--- config.mk ---
export PLATFORM = asap7
export DESIGN_NAME = mem_port_arbiter
export DESIGN_NICKNAME = d
export VERILOG_FILES = /design/src/rtl/mem_port_arbiter.sv
export SDC_FILE = /design/constraint.sdc
export NUM_CORES = 1
export LEC_CHECK = 0
export ABC_AREA = 1
export BUFFER_PORTS_ARGS = -buffer_cell BUFx2_ASAP7_75t_R
export CORE_MARGIN = 1
export CORE_UTILIZATION = 50
export CORNER = TC
export CTS_BUF_LIST = BUFx4_ASAP7_75t_R BUFx8_ASAP7_75t_R
export DETAILED_ROUTE_END_ITERATION = 16
export PLACE_DENSITY_LB_ADDON = 0.2
export SYNTH_ARGS = -nofsm -noshare
export SYNTH_HDL_FRONTEND = slang
export SYNTH_SLANG_ARGS = --single-unit
--- constraint.sdc ---
# times in ps, capacitances in fF
create_clock -name clk -period 310 [get_ports clk]
set_input_delay 31 -clock clk [delete_from_list [all_inputs] [get_ports clk]]
set_output_delay 31 -clock clk [all_outputs]
set_load 1 [all_outputs]
--- src/rtl/mem_port_arbiter.sv ---
// mem_port_arbiter: shares one single-port memory between the fetch and load/store ports
module mem_port_arbiter #(
    parameter int AW       = 16,
    parameter int DW       = 16,
    parameter int MAX_WAIT = 4
) (
    input  logic          clk,
    input  logic          rst_n,
    input  logic          if_req,
    input  logic [AW-1:0] if_addr,
    output logic [DW-1:0] if_rdata,
    output logic          if_ack,
    input  logic          dm_req,
    input  logic          dm_we,
    input  logic [AW-1:0] dm_addr,
    input  logic [DW-1:0] dm_wdata,
    output logic [DW-1:0] dm_rdata,
    output logic          dm_ack,
    output logic          mem_en,
    output logic          mem_we,
    output logic [AW-1:0] mem_addr,
    output logic [DW-1:0] mem_wdata,
    input  logic [DW-1:0] mem_rdata,
    input  logic          mem_rdy,
    output logic [1:0]    grant
);
    typedef enum logic [1:0] {IDLE, BUSY_IF, BUSY_DM, ACK} state_t;
    localparam logic [3:0] MW = 4'(MAX_WAIT);
    state_t     state;
    logic [3:0] starve_cnt;
    logic       force_if;
    assign force_if = if_req && (starve_cnt == MW);
    always_ff @(posedge clk or negedge rst_n) begin
        if (!rst_n) begin
            state      <= IDLE;
            starve_cnt <= 4'd0;
            mem_en     <= 1'b0;
            mem_we     <= 1'b0;
            mem_addr   <= '0;
            mem_wdata  <= '0;
            if_ack     <= 1'b0;
            dm_ack     <= 1'b0;
            if_rdata   <= '0;
            dm_rdata   <= '0;
            grant      <= 2'b00;
        end else begin
            if_ack <= 1'b0;
            dm_ack <= 1'b0;
            case (state)
                IDLE: begin
                    if (dm_req && !force_if) begin
                        state     <= BUSY_DM;
                        grant     <= 2'b10;
                        mem_en    <= 1'b1;
                        mem_we    <= dm_we;
                        mem_addr  <= dm_addr;
                        mem_wdata <= dm_wdata;
                        // cannot pass MAX_WAIT: a pending fetch at MAX_WAIT forces the fetch grant
                        starve_cnt <= starve_cnt + {3'b000, if_req};
                    end else if (if_req) begin
                        state      <= BUSY_IF;
                        grant      <= 2'b01;
                        mem_en     <= 1'b1;
                        mem_we     <= 1'b0;
                        mem_addr   <= if_addr;
                        starve_cnt <= 4'd0;
                    end
                end
                BUSY_IF, BUSY_DM: begin
                    if (mem_rdy) begin
                        state  <= ACK;
                        grant  <= 2'b00;
                        mem_en <= 1'b0;
                        mem_we <= 1'b0;
                        if (state == BUSY_IF) begin
                            if_ack   <= 1'b1;
                            if_rdata <= mem_rdata;
                        end else begin
                            dm_ack <= 1'b1;
                            if (!mem_we) dm_rdata <= mem_rdata;
                        end
                    end
                end
                default: state <= IDLE;
            endcase
        end
    end
endmodule

==> summary.txt, run 1 <==
Timing
  – Final period util: 94.1%
  – Clk_skew: 3.66 ps
  – Final Hold Fails: 0
  – Sum Neg Setup Slack: 0 ps
  – Actual slew at the worst max-slew pin: 141 ps
  – RSZ-0062 raised after global routing: false
  – Max-slew headroom: 55.9%
  – Slew Limit Fails: 0
  – Min cycle time layout: 292 ps
  – Setup violators final: 0
  – Maximum clock frequency: 3.43 GHz
  – Fin Hold WS: 4.66 ps

Yosys
  – Sequential element share of the synthesized area: 49.7%
  – Area contributors post-synth: DFFASRHQNx1, NOR2x1, AOI21x1
  – Synth warn: 1
  – Top FF cell, synth: DFFASRHQNx1
  – FFs w/ async S/R, synth: 100%
  – Mapped Cells: 401
  – Synthesized area per cell: 0.145 um2
  – Number of synthesized register bits: 76
  – Top-area cell type share of the netlist area: 49.7%
  – Largest area contributor in the netlist: DFFASRHQNx1
  – Syn Std Cell Area: 58.0 um2
  – Netlist cell types: 25

Global routing
  – Global-route wire length before repair: 2.01 mm
  – GR Util All Layers: 9.38%
  – GRT overflow: 0
  – Vias in the first global route: 4432
  – Largest net degree at the start of global routing: 49

Drt
  – Vias per cell: 5.73
  – Detailed-route wire length: 1.21 mm
  – 1st-pass router iterations: 3
  – Wire per inst: 1.57 um
  – Remaining DRCs: 0
  – Vias post-DR: 4412
  – Number of antenna-violating nets in the routed design: 0
  – First DRT Iteration DRCs: 102

Clock tree
  – Total CTS buffers: 9
  – Clk buf depth: 2
  – H-tree levels: 3
  – Post-CTS Setup Bufs: 0
  – CTS sink cnt: 76
  – Clock Latency Late Sink: 61 ps
  – CTS clk-pin slew, worst paths: 22 ps
  – TritonCTS clock tree: done
  – Root Buffer: BUFx4

Floorplanning
  – Row cnt: 39
  – CORE AREA: 113 um2
  – Die Area: 163 um2
  – IO Pins: 140
  – Die span in x: 12.8 um
  – Die Height: 12.8 um
  – Initial core utilization: 51.5%

Pwr
  – Power per cell area: 19400 nW/um2
  – Cell-internal power: 0.944 mW
  – Seq pwr share: 35.7%
  – Power share of the combinational group: 53.0%
  – Peak supply drop: 0.00919 V
  – Clock network fraction of total power: 11.3%
  – Psw: 0.603 mW
  – Sw Share: 39.0%
  – Leakage: 50.8 nW

Min path
  – HP Class: in2reg

Placed design
  – DPL Wire Length: 868 um
  – Port bufs: 139
  – Area after DPL: 73.2 um2
  – Routability cong.: 0.530

Final layout
  – Design Area, Final: 79.8 um2
  – Antenna Cells: 0
  – Area growth syn-to-layout: 37.6%
  – # nets final: 758
  – Fillers: 582
  – Share of layout cells above drive strength 1: 38.3%
  – Final Util: 70.8%

Critical path
  – Arrival @ worst endpoint: 335 ps
  – Critical Path Max Stage Delay: 82 ps
  – Critical path required time: 353 ps
  – CP cell instances: NAND2x2, NOR2x1, BUFx3, NAND2x1, INVx1, AOI21x1
  – CP Launch Type: flop
  – Kind of critical path: reg2reg
  – Slowest CP cell: DFFASRHQNx1
  – CP Capture Type: flop
  – Crit path max fanout: 19

Job
  – Number of max-cap violations: 0

Status
  – Status: complete, no violations
[metrics by stage]
stage,std cells,worst slack [ps],power (mW)
after floorplan,476,65.8,1.11
after global placement,687,9.81,1.32
after detailed placement,687,3.23,1.33
after CTS,769,4.02,1.55
after global routing,770,7.17,1.62
final,770,18.4,1.55
[cells by family (layout without fill, tap and decap cells)]
logic type	after synthesis	after routing	share of synthesized area, %
xor+xnor	1	1	0.277
fa+ha+maj	1	1	0.226
compound gates	78	78	14.0
buf+inv	101	317	9.51
flops	76	76	49.7
simple gates	143	143	26.2
other cells	1	76	0.0755
[synth_stat cells, types with 2 or more instances]
cell type and n:
BUFx2 7, NOR2x2 20, OAI21x1 6, DFFASRHQNx1 76, NAND2x1 28, NOR3x1 17, AO21x1 34, AND3x1 19
NAND3x1 2, INVx2 4, BUFx6f 3, OR3x1 2, AOI21x1 36, INVx1 79, BUFx3 7, NOR2x1 52
[flip-flops by register name, summed over array words and instances, names as in the netlist]
| signal | count |
|---|---|
| if_rdata | 16 |
| grant | 2 |
| if_ack | 1 |
| state | 2 |
| mem_wdata | 16 |
| mem_en | 1 |
| dm_rdata | 16 |
| starve_cnt | 4 |
| dm_ack | 1 |
| mem_addr | 16 |
| mem_we | 1 |
[worst paths after layout]
kind                                           start                         to  slack (ps)  cells past startpoint
worst max-delay path            state[1]$_DFFE_PN0P_  starve_cnt[3]$_DFFE_PN0P_          18                      6
worst min-delay path                          dm_req       grant[1]$_DFFE_PN0P_           5                      3
worst max register to register  state[1]$_DFFE_PN0P_  starve_cnt[3]$_DFFE_PN0P_          18                      6
worst min register to register    mem_en$_DFFE_PN0P_         mem_en$_DFFE_PN0P_          58                      1
max in group asynchronous                      rst_n   mem_wdata[1]$_DFFE_PN0P_         183                      4
min in group asynchronous                      rst_n   dm_rdata[15]$_DFFE_PN0P_          15                      3
[final cells by class]
type	count	area (um2)	share of cell area, %
tap	78	2.27	2.85
multi-input combinational	223	23.6	29.6
clock inverter	2	0.131	0.165
clock buffer	13	1.40	1.75
tie	76	3.32	4.17
inverter	83	3.69	4.62
sequential	76	28.8	36.1
timing repair buffer	219	16.5	20.7
[layer usage]
layer	track usage [%]	routed length, um
M7	0	0
M4	3.40	129
M3	19.5	600
M6	0	0
M2	19.1	406
M5	4.11	69
[worst max-delay path: cells and delay by family (launching register included)]
kind                   cells  cell delay (ps)
AO/OA/AOI/OAI              1               16
AND/OR/NAND/NOR            3              102
buffers and inverters      2               70
flip-flops                 1               82
[power groups by stage]
stage               sequential, mW  combinational [mW]  clock (mW)
CTS                          0.552               0.824       0.177
global route                 0.560               0.867       0.188
finish                       0.553               0.820       0.175
global placement             0.559               0.760           0
detailed placement           0.561               0.766           0
floorplan                    0.553               0.561           0
[cell usage in the layout, fill, tap and decap left out]
cell type,synthesis,final
TIEHIx1,1,76
BUFx4,0,12
BUFx2,7,207
OAI22x1,1,1
XOR2x2,1,1
OR3x1,2,2
NOR3x1,17,17
NOR2x2,20,20
INVx2,4,5
MAJx2,1,1
NAND2x2,1,2
NOR2x1,52,52
BUFx8,0,1
INVx1,79,79
AO21x1,34,34
DFFASRHQNx1,76,76
AND2x2,1,1
BUFx10,0,1
BUFx3,7,7
NAND3x1,2,2
AOI21x1,36,36
AND2x4,1,1
AO21x2,1,1
NAND2x1,28,27
INVx3,0,1
OAI21x1,6,6
AND3x1,19,19
BUFx6f,3,4
[repair_timing]
| action | CTS | global route |
|---|---|---|
| hold buffers | 67 | 1 |
| resized for setup | 0 | 1 |
| endpoints found under the hold margin | 82 | 2 |
| setup endpoints to repair | 0 | 2 |
(Power assumes the default switching activity.)
==> run 2, diff against run 1 <==
Settings changed: ABC_AREA 1 to 0.
==> run 2 against run 1 <==
- count of clock-buffer cells in the layout fell by 1
- synthesized cell count decreased by 11%
- clock power grew 6%
- sequential share of layout area is 2.5 points higher
- non-clock buffer count shrank 2
- wire length shrank 8.6%
- maximum frequency grew 3.3%
- first-iteration DRC count decreased by 9.8%
- sequential power increased by 8.3%
==> summary.txt, run 2 <==
Status
  – Status: complete, no violations

Yosys
  – Synth top cells by count: INVx1, DFFASRHQNx1, NAND2x1
  – Synthesized area per cell: 0.151 um2 (+4.4%)
  – Syn Std Cell Area: 53.7 um2 (-7.3%)
  – Most frequent cell after synthesis: INVx1
  – Netlist cell types: 30 (+20%)
  – Sequential element share of the synthesized area: 53.6% (+3.9 points)
  – Top-area cell type share of the netlist area: 53.6% (+3.9 points)
  – Number of synthesized register bits: 76 (unchanged)
  – Area contributors post-synth: DFFASRHQNx1, INVx1, NAND2x1
  – Largest area contributor in the netlist: DFFASRHQNx1
  – Top FF cell, synth: DFFASRHQNx1
  – Mapped Cells: 356 (-11%)
  – Synth warn: 1 (unchanged)
  – FFs w/ async S/R, synth: 100% (unchanged)

Clock tree
  – Total CTS buffers: 9 (unchanged)
  – H-tree levels: 3 (unchanged)
  – TritonCTS clock tree: done
  – Clock Latency Late Sink: 62 ps (about the same)
  – Post-cts resize count: 0 (unchanged)
  – CTS clk-pin slew, worst paths: 23 ps (about the same)
  – CTS sink cnt: 76 (unchanged)
  – Root Buffer: BUFx4
  – Clk buf depth: 2 (unchanged)

Floorplanning
  – Initial core utilization: 50.8% (-0.71 points)
  – Row cnt: 38 (-2.6%)
  – CORE AREA: 106 um2 (-6.0%)
  – IO Pins: 140 (unchanged)
  – Die span in x: 12.4 um (-3.1%)
  – Die Height: 12.4 um (-3.1%)
  – Die Area: 153 um2 (-6.2%)

Drt
  – 1st-pass router iterations: 3 (unchanged)
  – Vias post-DR: 4106 (-6.9%)
  – M4 wire len: 128 um (-0.78%)
  – Vias per cell: 5.69 (-0.61%)
  – Number of antenna-violating nets in the routed design: 0 (unchanged)
  – Top layer in use: M5
  – Detailed-route wire length: 1.10 mm (-8.6%)
  – Remaining DRCs: 0 (unchanged)
  – Wire per inst: 1.53 um (-2.4%)
  – M3 Wirelength: 534 um (-11%)
  – First DRT Iteration DRCs: 92 (-9.8%)
  – WL M2: 373 um (-8.1%)

Critical path
  – CP Capture Type: flop
  – Kind of critical path: reg2reg
  – CP Launch Type: flop
  – Arrival @ worst endpoint: 328 ps (-7 ps)
  – Critical path required time: 355 ps (+2 ps)
  – Crit path max fanout: 14 (-5)

Placed design
  – Routability cong.: 0.523 (-1.2%)
  – DPL Wire Length: 798 um (-8.0%)
  – Port bufs: 139 (unchanged)

Timing
  – Fin Hold WS: 2.82 ps (-1.84 ps)
  – Max-slew headroom: 65.3% (+9.4 points)
  – Clk_skew: 3.50 ps (-0.167 ps)
  – Min cycle time layout: 282 ps (-9.33 ps)
  – Actual slew at the worst max-slew pin: 111 ps (-30.0 ps)
  – Final Hold Fails: 0 (unchanged)
  – Maximum clock frequency: 3.54 GHz (+3.3%)
  – RSZ-0062 raised after global routing: false
  – Final period util: 91.1% (-3.0 points)
  – Sum Neg Setup Slack: 0 ps (unchanged)
  – Setup violators final: 0 (unchanged)
  – Slew Limit Fails: 0 (unchanged)

Global routing
  – Largest net degree at the start of global routing: 35 (-29%)
  – Global-route wire length before repair: 1.82 mm (-9.4%)
  – GRT overflow: 0 (unchanged)
  – GR Util All Layers: 9.08% (-0.30 points)
  – Vias in the first global route: 4229 (-4.6%)

Pwr
  – Sw Share: 35.6% (-3.4 points)
  – Psw: 0.533 mW (-12%)
  – Seq pwr share: 40.0% (+4.3 points)
  – Power per cell area: 20100 nW/um2 (+3.6%)
  – Peak supply drop: 0.00873 V (-5.0%)
  – Power share of the combinational group: 47.6% (-5.4 points)
  – Leakage: 48.3 nW (-4.9%)
  – Cell-internal power: 0.965 mW (+2.2%)
  – Clock network fraction of total power: 12.4% (+1.1 points)

Final layout
  – Antenna Cells: 0 (unchanged)
  – Area growth syn-to-layout: 38.8%
  – Share of layout cells above drive strength 1: 42.5% (+4.2 points)
  – # nets final: 710 (-6.3%)
  – Most common cell after layout, fill and taps aside: BUFx2
  – Most frequent cells in the layout: BUFx2, INVx1, DFFASRHQNx1, TIEHIx1, NAND2x1

Min path
  – HP Class: in2async

Job
  – Number of max-cap violations: 0 (unchanged)
==> run 2: cell count changes after synthesis, moves of 16 or more <==
cell,previous run,this run
OA21x2,0,19
AOI21x1,36,16
NOR2x1,52,32
NOR3x1,17,0
NOR2x2,20,0
AOI22x1,0,16
==> run 2: cell type report <==
cell class,count,area [um2]
clock buffers,12,1.44
clock inverters,4,0.262
fillers,575,31.2
inverters,79,3.48
multi-input cells,181,18.7
flip-flops and latches,76,28.8
well taps,76,2.22
tie cells,76,3.32
repair buffers,217,16.3
==> run 2: layer usage <==
layer	vias to the layer above	GRT usage, %
M1	1601	-
M2	2162	18.4
M3	265	18.4
M4	78	3.97
M5	0	4.14
M6	0	0
M7	-	0
==> run 2: path summary, 6_finish.rpt <==
path                                                  end  cells past startpoint  slack [ps]                  from
worst max-delay path              mem_addr[9]$_DFFE_PN0P_                      6          28  state[0]$_DFFE_PN0P_
worst min-delay path            mem_wdata[10]$_DFFE_PN0P_                      3           3                 rst_n
worst max register to register    mem_addr[9]$_DFFE_PN0P_                      6          28  state[0]$_DFFE_PN0P_
worst min register to register       grant[1]$_DFFE_PN0P_                      1          58  grant[1]$_DFFE_PN0P_
max in group asynchronous        mem_addr[11]$_DFFE_PN0P_                      3         266                 rst_n
min in group clk                 if_rdata[15]$_DFFE_PN0P_                      3           5         mem_rdata[15]
==> run 2: per-stage QoR <==
step | util (%) | area, um2 | worst slack (ps) | power (mW) | instances
3_5_place_dp | 64.1 | 67.8 | 46.9 | 1.27 | 636
4_1_cts | 70.4 | 74.5 | 29.5 | 1.51 | 720
3_3_place_gp | 64.1 | 67.8 | 51.9 | 1.26 | 636
5_1_grt | 70.5 | 74.6 | 19.2 | 1.56 | 721
6_report | 70.5 | 74.6 | 27.7 | 1.50 | 721
2_1_floorplan | - | 57.0 | 76.8 | 1.09 | 431
==> run 2: cell families after synthesis <==
kind of cell | after synthesis | synth area share, %
XOR/XNOR | 2 | 0.597
other | 1 | 0.0814
AO/OA/AOI/OAI | 100 | 20.9
flip-flops | 76 | 53.6
AND/OR/NAND/NOR | 79 | 13.3
buffers and inverters | 98 | 11.5
==> run 2: critical path, stage by stage, from the launching register on <==
cell and delay, ps:
DFFASRHQNx1 97, NAND2x1 29, AO21x2 44, BUFx6f 38, AOI21x1 16, AOI22x1 17
BUFx2 21
==> run 2: timing repair <==
action	CTS	global route
setup buffers	0	0
hold buffers	68	1
endpoints found under the hold margin	82	1
==> run 2: power by group through the flow <==
stage	logic (mW)	clock network, mW	registers [mW]
3_5_place_dp	0.663	0	0.606
4_1_cts	0.717	0.190	0.599
5_1_grt	0.754	0.199	0.609
6_report	0.713	0.186	0.599
3_3_place_gp	0.653	0	0.605
2_1_floorplan	0.501	0	0.589
==> run 3, diff against run 2 <==
Settings changed: REMOVE_ABC_BUFFERS from default to 1.
==> run 3 against run 2 <==
- sequential power is 1% higher
- maximum frequency is 1.9% higher
- total power is 0.49% higher
- first-iteration DRC count is 66% higher
- highest routed layer unchanged
- wire length is 3.8% higher
- sequential cell count stayed put
- global-route usage is 0.33 points higher
- largest cell class unchanged
- die area stayed put
- clock power is 4% higher
- combinational power is 0.8% lower
==> summary.txt, run 3 (synthesis gave the netlist of run 2 again) <==
Placed design
  – Setup WS pre-CTS: 48.5 ps (+1.61 ps)
  – Routability cong.: 0.527 (+0.69%)
  – Port bufs: 139 (unchanged)
  – DPL Wire Length: 815 um (+2.2%)

Timing
  – Clk_skew: 4.39 ps (+0.898 ps)
  – Min cycle time layout: 277 ps (-5.31 ps)
  – Final Hold Fails: 0 (unchanged)
  – RSZ-0062 raised after global routing: false
  – Slew Limit Fails: 0 (unchanged)
  – Final period util: 89.3% (-1.7 points)
  – Actual slew at the worst max-slew pin: 160 ps (+48.9 ps)
  – Maximum clock frequency: 3.61 GHz (+1.9%)
  – Setup violators final: 0 (unchanged)
  – Final setup margin: 33.1 ps (+5.31 ps)
  – Max-slew headroom: 50.0% (-15 points)

Floorplanning
  – Die Area: 153 um2 (unchanged)
  – Row cnt: 38 (unchanged)
  – Die span in x: 12.4 um (unchanged)
  – Initial core utilization: 50.8% (unchanged)
  – CORE AREA: 106 um2 (unchanged)
  – IO Pins: 140 (unchanged)
  – Die Height: 12.4 um (unchanged)

Pwr
  – Peak supply drop: 0.00830 V (-4.8%)
  – Power per cell area: 20200 nW/um2 (+0.41%)
  – Leakage: 48.6 nW (+0.63%)

Critical path
  – CP Launch Type: flop
  – Kind of critical path: reg2reg
  – Path depth of the worst reg2reg path: 6 (unchanged)
  – Worst R2R End: mem_addr[3]$_DFFE_PN0P_
  – Critical path required time: 355 ps (about the same)
  – Crit path max fanout: 26 (+12)
  – CP Launch Point: state[1]$_DFFE_PN0P_
  – Arrival @ worst endpoint: 322 ps (-5 ps)
  – FF-to-FF setup slack: 33 ps (+5 ps)
  – Critical R2R Launch: state[1]$_DFFE_PN0P_
  – CP Capture Type: flop

Drt
  – Remaining DRCs: 0 (unchanged)
  – First DRT Iteration DRCs: 153 (+66%)
  – Detailed-route wire length: 1.14 mm (+3.8%)
  – WL M2: 393 um (+5.4%)
  – M4 wire len: 131 um (+2.3%)
  – Vias post-DR: 4126 (+0.49%)
  – 1st-pass router iterations: 2 (-1)
  – Number of antenna-violating nets in the routed design: 0 (unchanged)
  – Vias per cell: 5.73 (+0.63%)
  – Top layer in use: M5
  – Wire per inst: 1.59 um (+4.0%)
  – M3 Wirelength: 534 um (unchanged)

Job
  – Number of max-cap violations: 0 (unchanged)

Clock tree
  – Clk buf depth: 2 (unchanged)
  – Root Buffer: BUFx4
  – TritonCTS clock tree: done
  – CTS clk-pin slew, worst paths: 24 ps (+2 ps)
  – Post-CTS Setup Bufs: 0 (unchanged)
  – Clock Latency Late Sink: 62 ps (about the same)
  – Total CTS buffers: 9 (unchanged)
  – H-tree levels: 3 (unchanged)
  – CTS sink cnt: 76 (unchanged)

Final layout
  – # nets final: 709 (-0.14%)
  – Share of layout cells above drive strength 1: 42.4% (-0.089 points)
  – Antenna Cells: 0 (unchanged)
  – Fillers: 551 (-4.2%)
  – Most frequent cells in the layout: BUFx2, INVx1, DFFASRHQNx1, TIEHIx1, NAND2x1
  – Final Util: 70.5% (about the same)
  – Most common cell after layout, fill and taps aside: BUFx2
  – Area growth syn-to-layout: 38.9% (about the same)

Min path
  – Hold path start: mem_rdata[0]
  – HP Class: in2reg
  – Worst Hold Path EP: if_rdata[0]$_DFFE_PN0P_
  – Hold Path Depth: 3

Global routing
  – Global-route wire length before repair: 1.87 mm (+2.6%)
  – Largest net degree at the start of global routing: 36 (+2.9%)
  – GRT overflow: 0 (unchanged)
  – GR Util All Layers: 9.42% (+0.33 points)
  – Vias in the first global route: 4080 (-3.5%)

Status
  – Status: complete, no violations
-- run 3: cell type report --
type | instances | area, um2 | share of cell area [%]
tie | 76 | 3.32 | 4.45
clock buffer | 13 | 1.55 | 2.07
timing repair buffer | 216 | 16.3 | 21.8
tap | 76 | 2.22 | 2.97
sequential | 76 | 28.8 | 38.6
inverter | 79 | 3.48 | 4.67
clock inverter | 3 | 0.233 | 0.313
multi-input combinational | 181 | 18.7 | 25.1
-- run 3: critical path: stages, from the launching register on --
cell and delay [ps]:
DFFASRHQNx1 100, NAND2x1 34, AO21x2 26, BUFx6f 37
AOI21x1 20, AOI22x1 17, BUFx2 22
-- run 3: through the flow --
stage,setup TNS (ps),hold slack [ps],instance area (um2),power [mW],std cells
final,0,3.49,74.6,1.51,720
after global routing,0,0.624,74.6,1.57,720
after CTS,0,2.49,74.6,1.51,720
after detailed placement,0,52.7,67.9,1.27,636
after global placement,0,52.8,67.9,1.26,636
after floorplan,-1492,9.84,54.3,1.04,412
-- run 3: how the worst max path moves through the flow --
stage,end,depth (start not counted)
3_3_place_gp,mem_wdata[8]$_DFFE_PN0P_,4
3_5_place_dp,mem_wdata[7]$_DFFE_PN0P_,4
6_report,mem_addr[3]$_DFFE_PN0P_,6
5_1_grt,mem_addr[2]$_DFFE_PN0P_,6
4_1_cts,mem_addr[2]$_DFFE_PN0P_,6
2_1_floorplan,starve_cnt[2]$_DFFE_PN0P_,3
-- run 3: timing repair --
item	4_1_cts	5_1_grt
endpoints found under the hold margin	100	0
hold buffers	68	0
gates resized for setup	0	0
-- run 3: power breakdown --
group | switching [mW] | leakage [nW] | internal [mW]
combinational | 0.320 | 33.0 | 0.386
sequential | 0.116 | 13.5 | 0.490
clock | 0.0992 | 2.17 | 0.0941
-- run 3: metal layers --
layer | GRT usage [%] | vias up
M1 | - | 1599
M2 | 19.9 | 2170
M3 | 18.3 | 268
M4 | 3.74 | 89
M5 | 4.79 | 0
M6 | 0 | 0
M7 | 0 | -
